## config.mk

```make
export PLATFORM = asap7
export DESIGN_NAME = sigmoid_inv_32bit
export DESIGN_NICKNAME = d
export VERILOG_FILES = /design/src/rtl/sigmoid_inv_32bit.sv
export SDC_FILE = /design/constraint.sdc
export NUM_CORES = 1
export LEC_CHECK = 0
export ABC_CLOCK_PERIOD_IN_PS = 615
export BUFFER_PORTS_ARGS = -buffer_cell BUFx3_ASAP7_75t_R
export CAP_MARGIN = 20
export CORE_MARGIN = 1
export CORE_UTILIZATION = 48
export CORNER = BC
export CTS_BUF_LIST = BUFx2_ASAP7_75t_R
export CTS_CLUSTER_SIZE = 28
export DETAILED_ROUTE_END_ITERATION = 8
export PLACE_DENSITY = 0.68
export SLEW_MARGIN = 25
export SYNTH_ARGS = -nofsm -noshare
export SYNTH_HDL_FRONTEND = slang
export SYNTH_SLANG_ARGS = --single-unit
```

## constraint.sdc

```tcl
# times in ps, capacitances in fF
create_clock -name clk -period 615 [get_ports clk]
set_input_delay 92.25 -clock clk [delete_from_list [all_inputs] [get_ports clk]]
set_output_delay 92.25 -clock clk [all_outputs]
set_load 10 [all_outputs]
```

## src/rtl/sigmoid_inv_32bit.sv

```systemverilog
// Iterative inverse of the piecewise-quadratic sigmoid: y (Q16.16) -> x (Q16.16) via a 17-bit restoring sqrt.
// Build option: define SIGINV_ROUND_EN to round the root to nearest instead of truncating.
`timescale 1ns/1ps
module sigmoid_inv_32bit #(
  parameter int ROOT_BITS = 17
) (
  input  logic        clk,
  input  logic        rst,
  input  logic        start,
  input  logic [31:0] y,
  output logic        busy,
  output logic        done,
  output logic [31:0] x,
  output logic        range_err
);

  typedef enum logic [1:0] {S_IDLE, S_PREP, S_ROOT, S_POST} state_t;

  state_t                   r_state, w_next;
  logic [31:0]              r_y;
  logic                     r_neg, r_err;
  logic [2*ROOT_BITS-1:0]   r_rad, r_rem;
  logic [ROOT_BITS-1:0]     r_root;
  logic [4:0]               r_cnt;

  logic [ROOT_BITS:0]       w_clamp;
  logic [ROOT_BITS-1:0]     w_yc;
  logic                     w_neg;
  logic [15:0]              w_d;
  logic [ROOT_BITS-1:0]     w_t;
  logic [2*ROOT_BITS+1:0]   w_rem_sh;
  logic [2*ROOT_BITS-1:0]   w_trial;
  logic                     w_ge;
  logic [2*ROOT_BITS-1:0]   w_diff;
  logic [ROOT_BITS-1:0]     w_root_fin;
  logic [ROOT_BITS-1:0]     w_m;
  logic [31:0]              w_mag;

  // Saturate the operand into [0, 1.0]; returns {err, clamped value}.
  function automatic logic [ROOT_BITS:0] clamp_y(input logic [31:0] v);
    if (v[31])
      return {1'b1, 17'h00000};
    else if (v > 32'h0001_0000)
      return {1'b1, 17'h10000};
    else
      return {1'b0, v[ROOT_BITS-1:0]};
  endfunction

  always_comb begin
    w_clamp = clamp_y(r_y);
    w_yc    = w_clamp[ROOT_BITS-1:0];
    w_neg   = (w_yc < 17'h08000);
    // For y >= 0.5 the distance to 1.0 is at most 0.5, so 16 bits suffice.
    w_d     = 16'(17'h10000 - w_yc);
    w_t     = w_neg ? {w_yc[15:0], 1'b0} : {w_d, 1'b0};
  end

  always_comb begin
    w_rem_sh = {r_rem, r_rad[2*ROOT_BITS-1 -: 2]};
    w_trial  = {{(ROOT_BITS-2){1'b0}}, r_root, 2'b01};
    w_ge     = (w_rem_sh >= {2'b00, w_trial});
    w_diff   = w_rem_sh[2*ROOT_BITS-1:0] - w_trial;
  end

  always_comb begin
`ifdef SIGINV_ROUND_EN
    // Remainder above r means sqrt(R) lies past r + 0.5.
    w_root_fin = (r_rem > {{ROOT_BITS{1'b0}}, r_root}) ? r_root + 1'b1 : r_root;
`else
    w_root_fin = r_root;
`endif
    w_m   = 17'h10000 - w_root_fin;
    w_mag = {{(32-ROOT_BITS-2){1'b0}}, w_m, 2'b00};
  end

  always_ff @(posedge clk) begin
    if (rst) r_state <= S_IDLE;
    else     r_state <= w_next;
  end

  always_comb begin
    w_next = r_state;
    unique case (r_state)
      S_IDLE:  if (start) w_next = S_PREP;
      S_PREP:  w_next = S_ROOT;
      S_ROOT:  if (r_cnt == 5'(ROOT_BITS-1)) w_next = S_POST;
      S_POST:  w_next = S_IDLE;
      default: w_next = S_IDLE;
    endcase
  end

  always_ff @(posedge clk) begin
    if (rst) begin
      r_y       <= '0;
      r_neg     <= 1'b0;
      r_err     <= 1'b0;
      r_rad     <= '0;
      r_rem     <= '0;
      r_root    <= '0;
      r_cnt     <= '0;
      busy      <= 1'b0;
      done      <= 1'b0;
      x         <= '0;
      range_err <= 1'b0;
    end else begin
      done <= 1'b0;
      case (r_state)
        S_IDLE: begin
          if (start) begin
            r_y  <= y;
            busy <= 1'b1;
          end
        end
        S_PREP: begin
          r_neg  <= w_neg;
          r_err  <= w_clamp[ROOT_BITS];
          r_rad  <= {1'b0, w_t, 16'h0000};
          r_rem  <= '0;
          r_root <= '0;
          r_cnt  <= '0;
        end
        // One restoring step per cycle, consuming two radicand bits MSB first.
        S_ROOT: begin
          r_rad  <= r_rad << 2;
          r_rem  <= w_ge ? w_diff : w_rem_sh[2*ROOT_BITS-1:0];
          r_root <= {r_root[ROOT_BITS-2:0], w_ge};
          r_cnt  <= r_cnt + 5'd1;
        end
        S_POST: begin
          x         <= r_neg ? (32'd0 - w_mag) : w_mag;
          range_err <= r_err;
          done      <= 1'b1;
          busy      <= 1'b0;
        end
        default: ;
      endcase
    end
  end

endmodule

```

==> results, run 1 <==
- The worst path buffer plus inverter count is 0.
- The die is about 18 um wide.
- The via count of the first global-routing pass is roughly 7,800.
- The number of distinct library cell variants in the gate-level netlist after synthesis is 43.
- The CTS root buffer is BUFx2_ASAP7_75t_R.
- The initialized floorplan defines between 50 and 60 standard-cell rows.
- The path class of the tightest hold or removal check is register to register.
- The run finished with clean final reports.
- STA classifies the critical path startpoint as a register.
- The wire-length estimate of the detail-placed layout is about 1600 um.
- Clock tree synthesis inserted a total of 17 buffers.
- The fraction of layout instances using a drive strength above 1 is roughly two fifths.
- The number of flip-flops and latches in the synthesized netlist is 130.
- The clock tree from TritonCTS is done.
- The number of nets in the layout is ~1,000.
- The CTS sink count is between 100 and 150.
- Setup repair after global routing left no endpoint under its margin.
- The detail route stage leaves a number of antenna-violating nets equal to 0.
- The largest individual stage delay along the critical path comes from the cell DFFHQNx1_ASAP7_75t_R.
- The sort of element at the end of the critical path is a register.
- The die outline area is ~320 sq um.
- Along the worst path, the maximum fanout reaches 20.
- The average wire length per cell after detail routing is between 2 and 2.5 um.
- Leaving out fill and tap cells, the most frequent cells in the layout are 130 x DFFHQNx1_ASAP7_75t_R, 91 x INVx1_ASAP7_75t_R, 81 x OA211x2_ASAP7_75t_R.
- Of the available clock period, the critical path in the final layout requires 52.26%.
- Based on the critical path, the design can be clocked at up to around 3100 MHz.
- The mapped cell area is 123.0 sq um.
- After routing, the total negative slack on setup checks comes to 0 ps.
- In this run the tool buffered the top-level ports with 67 buffer cells.
- The Yosys warning count is 1.
- The worst setup path endpoint is r_rem[7]$_SDFFE_PP0P_.
- The number of cells on the worst reg-to-reg path is 9.
- The core region is around 250 sq um.
- The maximum buffer depth of the clock tree is 2.
- The final instance area is 129.7 sq um.
- The start of the worst register-to-register path is r_root[5]$_SDFFE_PP0P_.
- The number of logic stages on the critical path including buffering is 9.
- Summing all placed instances gives a cell area of roughly 130 sq um.
- The count of antenna diodes in the layout is 0.
- The maximum single-stage delay on the critical path is approximately 75 ps.
- The number of max-cap violations is 0.
- The number of I/O pins is 70.
- The clock slew seen by the registers of the worst setup and hold paths is 30 ps.
- The setup-violating endpoint count in the final report is 0.
- Counting I/O delays and the setup requirement, the final critical path takes 321.4 ps.
- Post-CTS timing repair inserted 0 buffers for setup.
- The weighted congestion reported at the end of routability-driven placement is ~0.63.
- The commonest non-fill, non-tap cell in the layout is DFFHQNx1_ASAP7_75t_R.
- In this run, the number of DRC markers left after iteration 0 of detailed routing was 199.
- The aggregate routed wire length is between 2000 and 2500 um.
- Buffers inserted to repair hold after CTS numbered 0.
- The critical path's top delay family is compound AO/OA/AOI/OAI gates.
- The number of levels in the clock H-tree is 4.
- Entering global routing, the biggest net connects between 80 and 90 pins.
- The count of unresolved DRC violations after routing is 0.
- Total power for the finished layout comes to roughly 2.9 mW.
- Counting every instance in the synthesized netlist gives around 970.
- The area added between synthesis and finish is 5.428%.
- For the pin with the worst max-slew slack, the measured transition is 192.3 ps.
- The insertion delay to the later sink of the worst-skew pair is roughly 64 ps.
- The via density per instance is around 7.8.
- The wire length of the first global-routing pass is 3853 um.
- The data arrival time of the worst path is between 300 and 400 ps.
- In this run, post-CTS repair resized a total of 0 instances.
- The mean cell area of the mapped netlist is around 0.13 sq um.
- The minimum hold slack is around 36 ps.
- The global-route total usage across every layer is ~9%.
- The leakage component of the power is 90.18 nW.
- The detailed-routing iteration count for the pre-antenna-repair pass is 4.
- Measured against its own limit, the worst slew margin works out to around 40%.
- The endpoint identified for the worst register-to-register timing path is r_rem[7]$_SDFFE_PP0P_.
- The effective utilization at floorplan is 49.32%.
- Data on the critical path is required at its endpoint by 673 ps.
- Summing over every cut layer, the via total after detailed routing is about 8,600.
- The die boundary height is approximately 18 um.
- The largest clock skew in the final design is 7.233 ps.
- The total count of max-transition violations in the final report is 0.
- Summing the sequential cell areas from Yosys gives a little under a third of the chip area.
- In this run the worst setup path begins at r_root[5]$_SDFFE_PP0P_.
- The worst setup path category is register to register.
- The most used flip-flop cell after synthesis is DFFHQNx1_ASAP7_75t_R.
- The total congestion overflow after global routing is 0.
- The signal on the critical path passes through XNOR2x2, AND2x2, OA31x2, OA21x2, OR4x1, AO21x2, AND3x2, XNOR2x1, AO32x2.
- The count of final hold-check violations came to 0.
- For this design the ratio of total power to cell area is about 22,000 nW/um^2.
- The worst-case IR drop observed on VDD is about 14,000 uV.
- The worst reg-to-reg setup slack is 294 ps.
- Of all flip-flops after synthesis, the portion carrying an async set or reset was 0%.
==> logic make-up (layout without fill, tap and decap cells) <==
| group | Yosys count | count (layout) | share of synthesized area, % |
|---|---|---|---|
| compound gates | 294 | 294 | 27.47 |
| simple gates | 285 | 285 | 21.75 |
| buf+inv | 177 | 195 | 8.711 |
| flops | 130 | 130 | 30.81 |
| xor+xnor | 81 | 81 | 10.80 |
| fa+ha+maj | 4 | 4 | 0.4266 |
| other cells | 1 | 2 | 0.03555 |
==> flip-flops by register name (all words and copies together), names as in the netlist, 2 cells and up <==
signal	cells
x	18
r_cnt	5
r_rad	17
r_y	32
r_rem	34
r_root	17
r_state	2
==> report_power, final <==
group,internal (mW),switching (mW),leakage [nW],total (mW)
Sequential,0.411,0.0811,21.2,0.492
Clock,0.0558,0.140,1.75,0.196
Combinational,1.30,0.926,67.2,2.22
Total,1.76,1.15,90.2,2.91
==> cell usage after synthesis (all sizes together) (2+ instances only) <==
cell	count	area, sq um
DFFHQN	130	37.91
INV	91	3.980
BUF	86	6.736
OA211	81	9.448
AO21	75	6.576
NAND2	67	5.861
XNOR2	61	10.06
AND2	59	5.919
AND3	37	3.251
OA21	37	3.776
OR2	37	3.237
NOR2	26	2.274
AO32	24	2.814
AND4	23	2.362
OR3	22	1.925
XOR2	20	3.222
OAI22	19	2.770
OAI21	16	1.866
AOI21	10	1.166
AO22	8	1.050
AOI211	8	1.400
AO221	7	1.021
AND5	6	0.8748
MAJ	4	0.5249
OR4	4	0.4082
AO31	3	0.6998
OA31	3	0.6561
NAND3	2	0.3208
NOR3	2	0.3208
==> final cells by class <==
cell class / count / area (sq um)
fillers: 1319 / 119.8
flip-flops and latches: 130 / 37.91
multi-input cells: 664 / 74.37
tie cells: 2 / 0.08748
clock buffers: 18 / 1.312
repair buffers: 72 / 6.765
inverters: 91 / 3.980
clock inverters: 14 / 1.895
well taps: 116 / 3.383
==> routing by layer <==
| metal | part of all wire [%] | track usage [%] | up-vias | routed length [um] |
|---|---|---|---|---|
| M7 | 0 | 0 | - | 0 |
| M6 | 0 | 0 | 0 | 0 |
| M5 | 2.3 | 1.924 | 0 | 56 |
| M4 | 6.5 | 2.405 | 62 | 157 |
| M3 | 50 | 18.30 | 391 | 1217 |
| M2 | 41 | 21.23 | 4783 | 984 |
| M1 | - | - | 3348 | - |
==> stage by stage <==
stage	utilization, %	setup slack [ps]	std cells
finish	51.99	293.6	1107
detailed placement	50.45	294.7	1073
CTS	51.74	295.4	1105
global placement	50.45	298.6	1073
global route	51.99	284.4	1107
floorplan	-	341.0	973
==> worst min path at each step <==
stage                                       from                     end  slack [ps]  depth (start not counted)
after global routing      r_rem[33]$_SDFFE_PP0P_  r_rem[33]$_SDFFE_PP0P_          37                          1
after global placement    r_rem[33]$_SDFFE_PP0P_  r_rem[33]$_SDFFE_PP0P_          35                          1
after floorplan           r_rem[33]$_SDFFE_PP0P_  r_rem[33]$_SDFFE_PP0P_          34                          1
after CTS                 r_rem[32]$_SDFFE_PP0P_  r_rem[32]$_SDFFE_PP0P_          37                          1
final                     r_rem[33]$_SDFFE_PP0P_  r_rem[33]$_SDFFE_PP0P_          36                          1
after detailed placement  r_rem[32]$_SDFFE_PP0P_  r_rem[32]$_SDFFE_PP0P_          35                          1
Note: power is estimated with default switching activity, not from simulation.
==> run 2, diff against run 1 <==
Settings changed: ABC_CLOCK_PERIOD_IN_PS 615 to 270, PLACE_DENSITY 0.68 to 0.7.
Clock period 615 ps to 270 ps, I/O delays scaled along.
==> results, run 2 (synthesized netlist as in run 1, its figures left out) <==
- The flow ran to the end, but the final reports show violations.
- The checks that failed: negative setup slack.
- The total count of max-transition violations in the final report was 0.
- The detailed router finished its first iteration with between 200 and 250 violations.
- Setup repair after global routing could not meet its margin everywhere.
- The startpoint class of the critical path is a register.
- The area growth from synthesis to layout is 18.17%.
- TritonCTS built the clock tree.
- The wire length of the first global-routing pass is 3996 um.
- The total area inside the core boundary comes to 249.5 sq um.
- On the final layout, the worst clock skew is roughly 7.4 ps.
- The data required time of the critical path is 322 ps.
- Traced cell by cell, the critical path runs through XNOR2x2, AND2x4, AND4x2, AO211x2, OA31x2, AO21x2, BUFx6f, AND3x2, XNOR2x1, AO32x2.
- In this run the deepest clock path goes through 2 buffers.
- The worst path buffer plus inverter count is 1.
- The number of nets in the layout is approximately 1,200.
- The worst reg-to-reg setup slack is -3 ps.
- The cell sitting at the root of the clock tree is a BUFx2_ASAP7_75t_R.
- The final critical path takes up 101.0% of the cycle.
- The critical path is of the register to register type.
- Pin placement for this block handled 70 I/O pins.
- Setup violations remaining at the end of the flow were counted as 1.
- The analysis attributes to cell leakage a power of approximately 110 nW.
- From bottom edge to top edge, the die measures about 18 um.
- The CTS sink count is 130.
- r_rem holds more flip-flops than any other register.
- In the final layout, the registers with the most flip-flops are r_rem (34), r_y (32), x (18).
- After layout, the worst setup slack is -2.683 ps.
- The power density of the placed cells is between 40,000 and 50,000 nW/um^2.
- The via density per instance is between 7 and 8.
- The number of levels in the clock H-tree is 4.
- The count of unresolved DRC violations after routing is 0.
- The routed via count is about 9,300.
- The residual antenna-violating net count after detailed routing is 0.
- The library cell used most frequently in the layout, excluding fill and tap cells, is BUFx3_ASAP7_75t_R.
- The count of non-filler cells in the finished layout is 1,267.
- The maximum operating frequency is roughly 3700 MHz.
- The routed length on M3 is approximately 1200 um.
- After detailed placement, the design holds a cell count of around 1,200.
- The clock slew seen by the registers of the worst setup and hold paths is 38 ps.
- The sum of negative setup slack is -2.683 ps.
- In the layout the commonest cells are 169 x BUFx3_ASAP7_75t_R, 124 x DFFHQNx1_ASAP7_75t_R, 90 x INVx1_ASAP7_75t_R.
- Dividing the detail-routed wire length by the instance count gives roughly 1.9 um.
- Detailed placement finished with a half-perimeter wire length of about 1800 um.
- Row generation in the floorplan step produced between 50 and 60 rows.
- The number of antenna diodes in the final layout is 0.
- Counting the buffers created by CTS gives 17.
- The count of final hold-check violations is 0.
- The maximum vdd ir drop is 26,070 uV.
- Headroom to the max-slew limit came out at between 60% and 70%.
- The M4 wire length is 196 um.
- The fraction of layout instances using a drive strength above 1 is slightly below 50%.
- For this run, the detailed router's first-pass iteration total came to 6.
- The overall power of the completed layout is around 6.4 mW.
- Entering global routing, the biggest net connects 67 pins.
- The floorplan die width is about 18 um.
- For this design, the slowest cell found on the critical path is DFFHQNx1_ASAP7_75t_R.
- The register with the most flip-flops in the layout has 34 of them.
- The minimum hold slack is just over 6 ps.
- The data arrival time of the worst path is ~320 ps.
- The weighted congestion reported at the end of routability-driven placement is about 0.62.
- The actual transition at the worst max-transition pin is approximately 100 ps.
- The global-route total usage across every layer is approximately a tenth.
- Wires add up to between 2000 and 2500 um.
- The critical path's top delay family is compound AO/OA/AOI/OAI gates.
- The routed design could run at a clock period as short as 272.7 ps.
- The effective utilization at floorplan is around half.
- For this block, wires on M2 add up to ~940 um.
- The total overflow left after global routing is 0.
- The floorplan step defined a die boundary enclosing 324.3 sq um.
- The sort of element at the end of the critical path is a register.
- The maximum single-stage delay on the critical path is approximately 48 ps.
- In this run the worst path has a maximum fanout of 11.
- Cells fill between 50 and 60% of the core in the end.
- Max-cap violations in this run came to 0.
- The number of port buffers is 67.
- The insertion delay to the later sink of the worst-skew pair is approximately 64 ps.
- The classification of the worst-slack hold path is input port to register.
- The via count of the first global-routing pass is between 8,000 and 9,000.
[run 2: final timing paths]
path,start,to,depth (start not counted)
max,r_rem[15]$_SDFFE_PP0P_,r_rem[7]$_SDFFE_PP0P_,10
min,y[1],r_y[1]$_SDFFE_PP0P_,3
max reg2reg,r_rem[15]$_SDFFE_PP0P_,r_rem[7]$_SDFFE_PP0P_,10
min reg2reg,r_rem[33]$_SDFFE_PP0P_,r_rem[33]$_SDFFE_PP0P_,1
[run 2: stage by stage]
step                area, sq um  worst slack [ps]
floorplan                 123.2            -1.174
global placement          135.9             1.397
detailed placement        135.9            -1.368
CTS                       143.6            0.2580
global route              145.4            -4.649
finish                    145.4            -2.683
[run 2: report_power, final]
part | switching, mW | leakage, nW | internal [mW] | total [mW]
logic | 2.00 | 82.7 | 2.91 | 4.91
clock network | 0.376 | 2.35 | 0.152 | 0.529
registers | 0.104 | 21.5 | 0.903 | 1.01
total | 2.48 | 107 | 3.96 | 6.44
[run 2: routing by layer]
metal | track usage, % | part of all wire (%)
M6 | 0 | 0
M3 | 19.50 | 51
M5 | 2.361 | 3.1
M7 | 0 | 0
M2 | 21.24 | 38
M4 | 2.163 | 8.0
[run 2: repair_timing]
action,4_1_cts,5_1_grt
gates resized for setup,2,6
hold endpoints to repair,36,17
hold buffers,35,17
pin swaps,0,7
setup endpoints to repair,4,29
setup buffers,0,4
cloned,0,0
[run 2: worst register-to-register path, stage by stage (launching register included)]
cell	delay, ps
DFFHQNx1_ASAP7_75t_R	48
XNOR2x2_ASAP7_75t_R	26
AND2x4_ASAP7_75t_R	15
AND4x2_ASAP7_75t_R	30
AO211x2_ASAP7_75t_R	19
OA31x2_ASAP7_75t_R	22
AO21x2_ASAP7_75t_R	19
BUFx6f_ASAP7_75t_R	17
AND3x2_ASAP7_75t_R	30
XNOR2x1_ASAP7_75t_R	15
AO32x2_ASAP7_75t_R	20
[run 2: cell type report]
class                   instances  area [sq um]
clock buffers                  17         1.239
well taps                     116         3.383
inverters                      91         3.995
clock inverters                15         3.922
flip-flops and latches        130         38.00
multi-input cells             664         74.58
fillers                      1274         104.1
tie cells                       2       0.08748
repair buffers                232         20.18
==> run 3, diff against run 2 <==
Settings changed: CELL_PAD_IN_SITES_DETAIL_PLACEMENT set to 0, CELL_PAD_IN_SITES_GLOBAL_PLACEMENT set to 1, CORE_UTILIZATION 48 to 45, PLACE_DENSITY 0.7 to not set, PLACE_DENSITY_LB_ADDON set to 0.1.
==> results, run 3 (synthesized netlist as in run 1, its figures left out) <==
- The floorplan step defined a die boundary enclosing approximately 340 sq um.
- The worst setup timing slack at the placement stage is approximately 0.30 ps.
- The detailed-routing iteration count for the pre-antenna-repair pass is 4.
- The clock slew seen by the registers of the worst setup and hold paths is around 35 ps.
- The number of port buffers is 67.
- The data required time of the critical path is approximately 330 ps.
- The die boundary height is about 19 um.
- The biggest fanout along the worst timing path is 5.
- The aggregate routed wire length is 2675 um.
- In the post-route analysis, the smallest setup slack over all paths is 2.123 ps.
- TritonCTS created 17 clock buffers.
- The total count of max-transition violations in the final report is 0.
- For this design the ratio of total power to cell area is roughly 46,000 nW/um^2.
- The setup check on the worst reg-to-reg path leaves a slack of around 2.1 ps.
- The capture endpoint of the worst hold path is r_y[7]$_SDFFE_PP0P_.
- The number of nets in the layout is around 1,200.
- The most used cell along the critical path is BUFx6f_ASAP7_75t_R.
- Summed over all cells, the static leakage comes to 105.4 nW.
- Tracing the worst setup path back leads to its startpoint at r_rem[5]$_SDFFE_PP0P_.
- In the routed design, unresolved DRC markers number 0.
- The clock tree from TritonCTS is done.
- The run finished with clean final reports.
- The sort of element at the end of the critical path is a register.
- The largest clock skew in the final design is between 7 and 8 ps.
- In this run the most used layer during global routing was M2.
- Including well taps, the total number of placed cells is roughly 1,200.
- The worst path buffer plus inverter count is 3.
- The classification of the worst-slack hold path is input port to register.
- The utilization after layout is around 53%.
- The most flop-heavy register is r_rem.
- The startpoint identified for the worst register-to-register timing path is r_rem[5]$_SDFFE_PP0P_.
- Total power for the finished layout comes to ~6.5 mW.
- Data on the critical path arrives at its endpoint at between 300 and 400 ps.
- On the worst path, the slowest cell contributes a delay of around 46 ps.
- The flip-flop count of the largest register, all copies and words added is 34.
- Dividing the detail-routed wire length by the instance count gives 2.137 um.
- The largest registers in the layout are r_rem (34), r_y (32), x (18).
- The normalized max-slew margin is 69.95%.
- The slowest stage of the critical path belongs to the cell DFFHQNx1_ASAP7_75t_R.
- The count of final hold-check violations is 0.
- The M2 usage is around 22%.
- The floorplan core area is around 270 sq um.
- After the first detailed-routing iteration, the DRC count stood at 193.
- Counting along the longest clock path gives a buffer depth of 2.
- Setup repair after global routing could not meet its margin everywhere.
- In the layout the commonest cells are 161 x BUFx3_ASAP7_75t_R, 125 x DFFHQNx1_ASAP7_75t_R, 89 x INVx1_ASAP7_75t_R.
- The count of antenna diodes in the layout is 0.
- For this run, the top clock speed supported by timing is 3733 MHz.
- The maximum vdd ir drop is ~24,000 uV.
- For this configuration, the core starts out at a cell density of between 40% and 50%.
- The routed via count is ~9,000.
- The library cell used most frequently in the layout, excluding fill and tap cells, is BUFx3_ASAP7_75t_R.
- The row count is 60.
- The via density per instance is just over 7.
- The worst setup path is launched from a register.
- The minimum hold slack is slightly below 6 ps.
- The number of cells traversed by the worst register-to-register path is 12.
- Clock tree synthesis selected as its root buffer the cell BUFx2_ASAP7_75t_R.
- Compared with the post-synthesis result, the final layout area differs by 15.53%.
- The floorplan step set the die width to approximately 19 um.
- The setup-violating endpoint count in the final report is 0.
- The number of I/O pins is 70.
- The detailed placement HPWL is about 1900 um.
- The critical path goes through BUFx6f, XNOR2x2, AND2x2, OA31x2, OA21x2, OR4x1, AO21x2, BUFx6f, BUFx6f, AND2x4, XNOR2x1, AO32x1.
- For the finished layout, the period the worst path requires is about 270 ps.
- The endpoint identified for the worst register-to-register timing path is r_rem[10]$_SDFFE_PP0P_.
- The number of max-cap violations is 0.
- The count of cells in the finished layout, fillers not included, comes to roughly 1,300.
- The M3 usage in global routing is just under 20%.
- The CTS sink count is between 100 and 150.
- The wire length of the first global-routing pass is between 4000 and 5000 um.
- The M4 layer usage reported by global route is 1.910%.
- The actual transition at the worst max-transition pin is between 90 and 100 ps.
- The startpoint identified for the worst hold timing path is y[7].
- The worst setup path is of the register to register kind.
- In the final layout, the share of cells above drive strength 1 is about half.
- The cell depth of the worst hold path is 3.
- The global-route total usage across every layer is under 10%.
- The number of levels in the clock H-tree is 4.
- The critical path's top delay family is compound AO/OA/AOI/OAI gates.
- Routability-driven placement finished with a final weighted congestion of 0.5884.
- The via count of the first global-routing pass is 8,302.
- The total congestion overflow after global routing is 0.
- Entering global routing, the biggest net connects 62 pins.
- The residual antenna-violating net count after detailed routing is 0.
- At the later pin of the worst-skew pair, clock insertion delay measures about 63 ps.
- The share of the cycle needed by the critical path after routing is slightly below 100%.
[run 3: worst max-delay path by stage]
stage / cells after the start / to / slack (ps)
2_1_floorplan: 10 / r_rem[7]$_SDFFE_PP0P_ / -1
3_3_place_gp: 9 / x[18]$_SDFFE_PP0P_ / 2
3_5_place_dp: 10 / r_rem[7]$_SDFFE_PP0P_ / 0.3
4_1_cts: 10 / r_rem[7]$_SDFFE_PP0P_ / 0.4
5_1_grt: 9 / r_rem[13]$_SDFFE_PP0P_ / -3
6_report: 12 / r_rem[10]$_SDFFE_PP0P_ / 2
[run 3: layout make-up]
| type | instances | area (sq um) |
|---|---|---|
| clock inverters | 14 | 1.516 |
| well taps | 120 | 3.499 |
| flip-flops and latches | 130 | 37.98 |
| clock buffers | 18 | 1.312 |
| repair buffers | 213 | 19.04 |
| inverters | 91 | 4.010 |
| tie cells | 2 | 0.08748 |
| fillers | 1408 | 124.7 |
| multi-input cells | 664 | 74.68 |
[run 3: worst register-to-register path, delay by kind of cell, from the launching register on]
family | cells | stage delay [ps]
buf+inv | 3 | 47
xor+xnor | 2 | 40
flops | 1 | 46
compound gates | 4 | 77
simple gates | 3 | 56
[run 3: per-layer routing]
layer	share of wire [%]	vias to the layer above	wire length, um
M6	0	0	0
M4	5.8	72	154
M3	49	357	1324
M1	-	3633	-
M2	42	4987	1128
M7	0	-	0
M5	2.5	0	67
[run 3: what timing repair did]
| item | CTS | global route |
|---|---|---|
| setup buffers | 1 | 3 |
| gates cloned | 0 | 1 |
| setup endpoints to repair | 3 | 44 |
| hold buffers | 34 | 1 |
| hold endpoints to repair | 34 | 1 |
| pin swaps | 1 | 8 |
| gates resized for setup | 3 | 8 |
[run 3: power breakdown]
part           switching, mW  internal [mW]  total [mW]  leakage [nW]
Combinational           2.04           2.97        5.00          82.2
Clock                  0.332          0.129       0.462          1.79
Sequential             0.104          0.901        1.01          21.4
[run 3: through the flow]
step | instance area, sq um | TNS, ps
3_5_place_dp | 135.9 | 0
6_report | 142.1 | 0
5_1_grt | 142.1 | -10.13
4_1_cts | 141.4 | 0
3_3_place_gp | 135.9 | 0
2_1_floorplan | 123.2 | -1.174
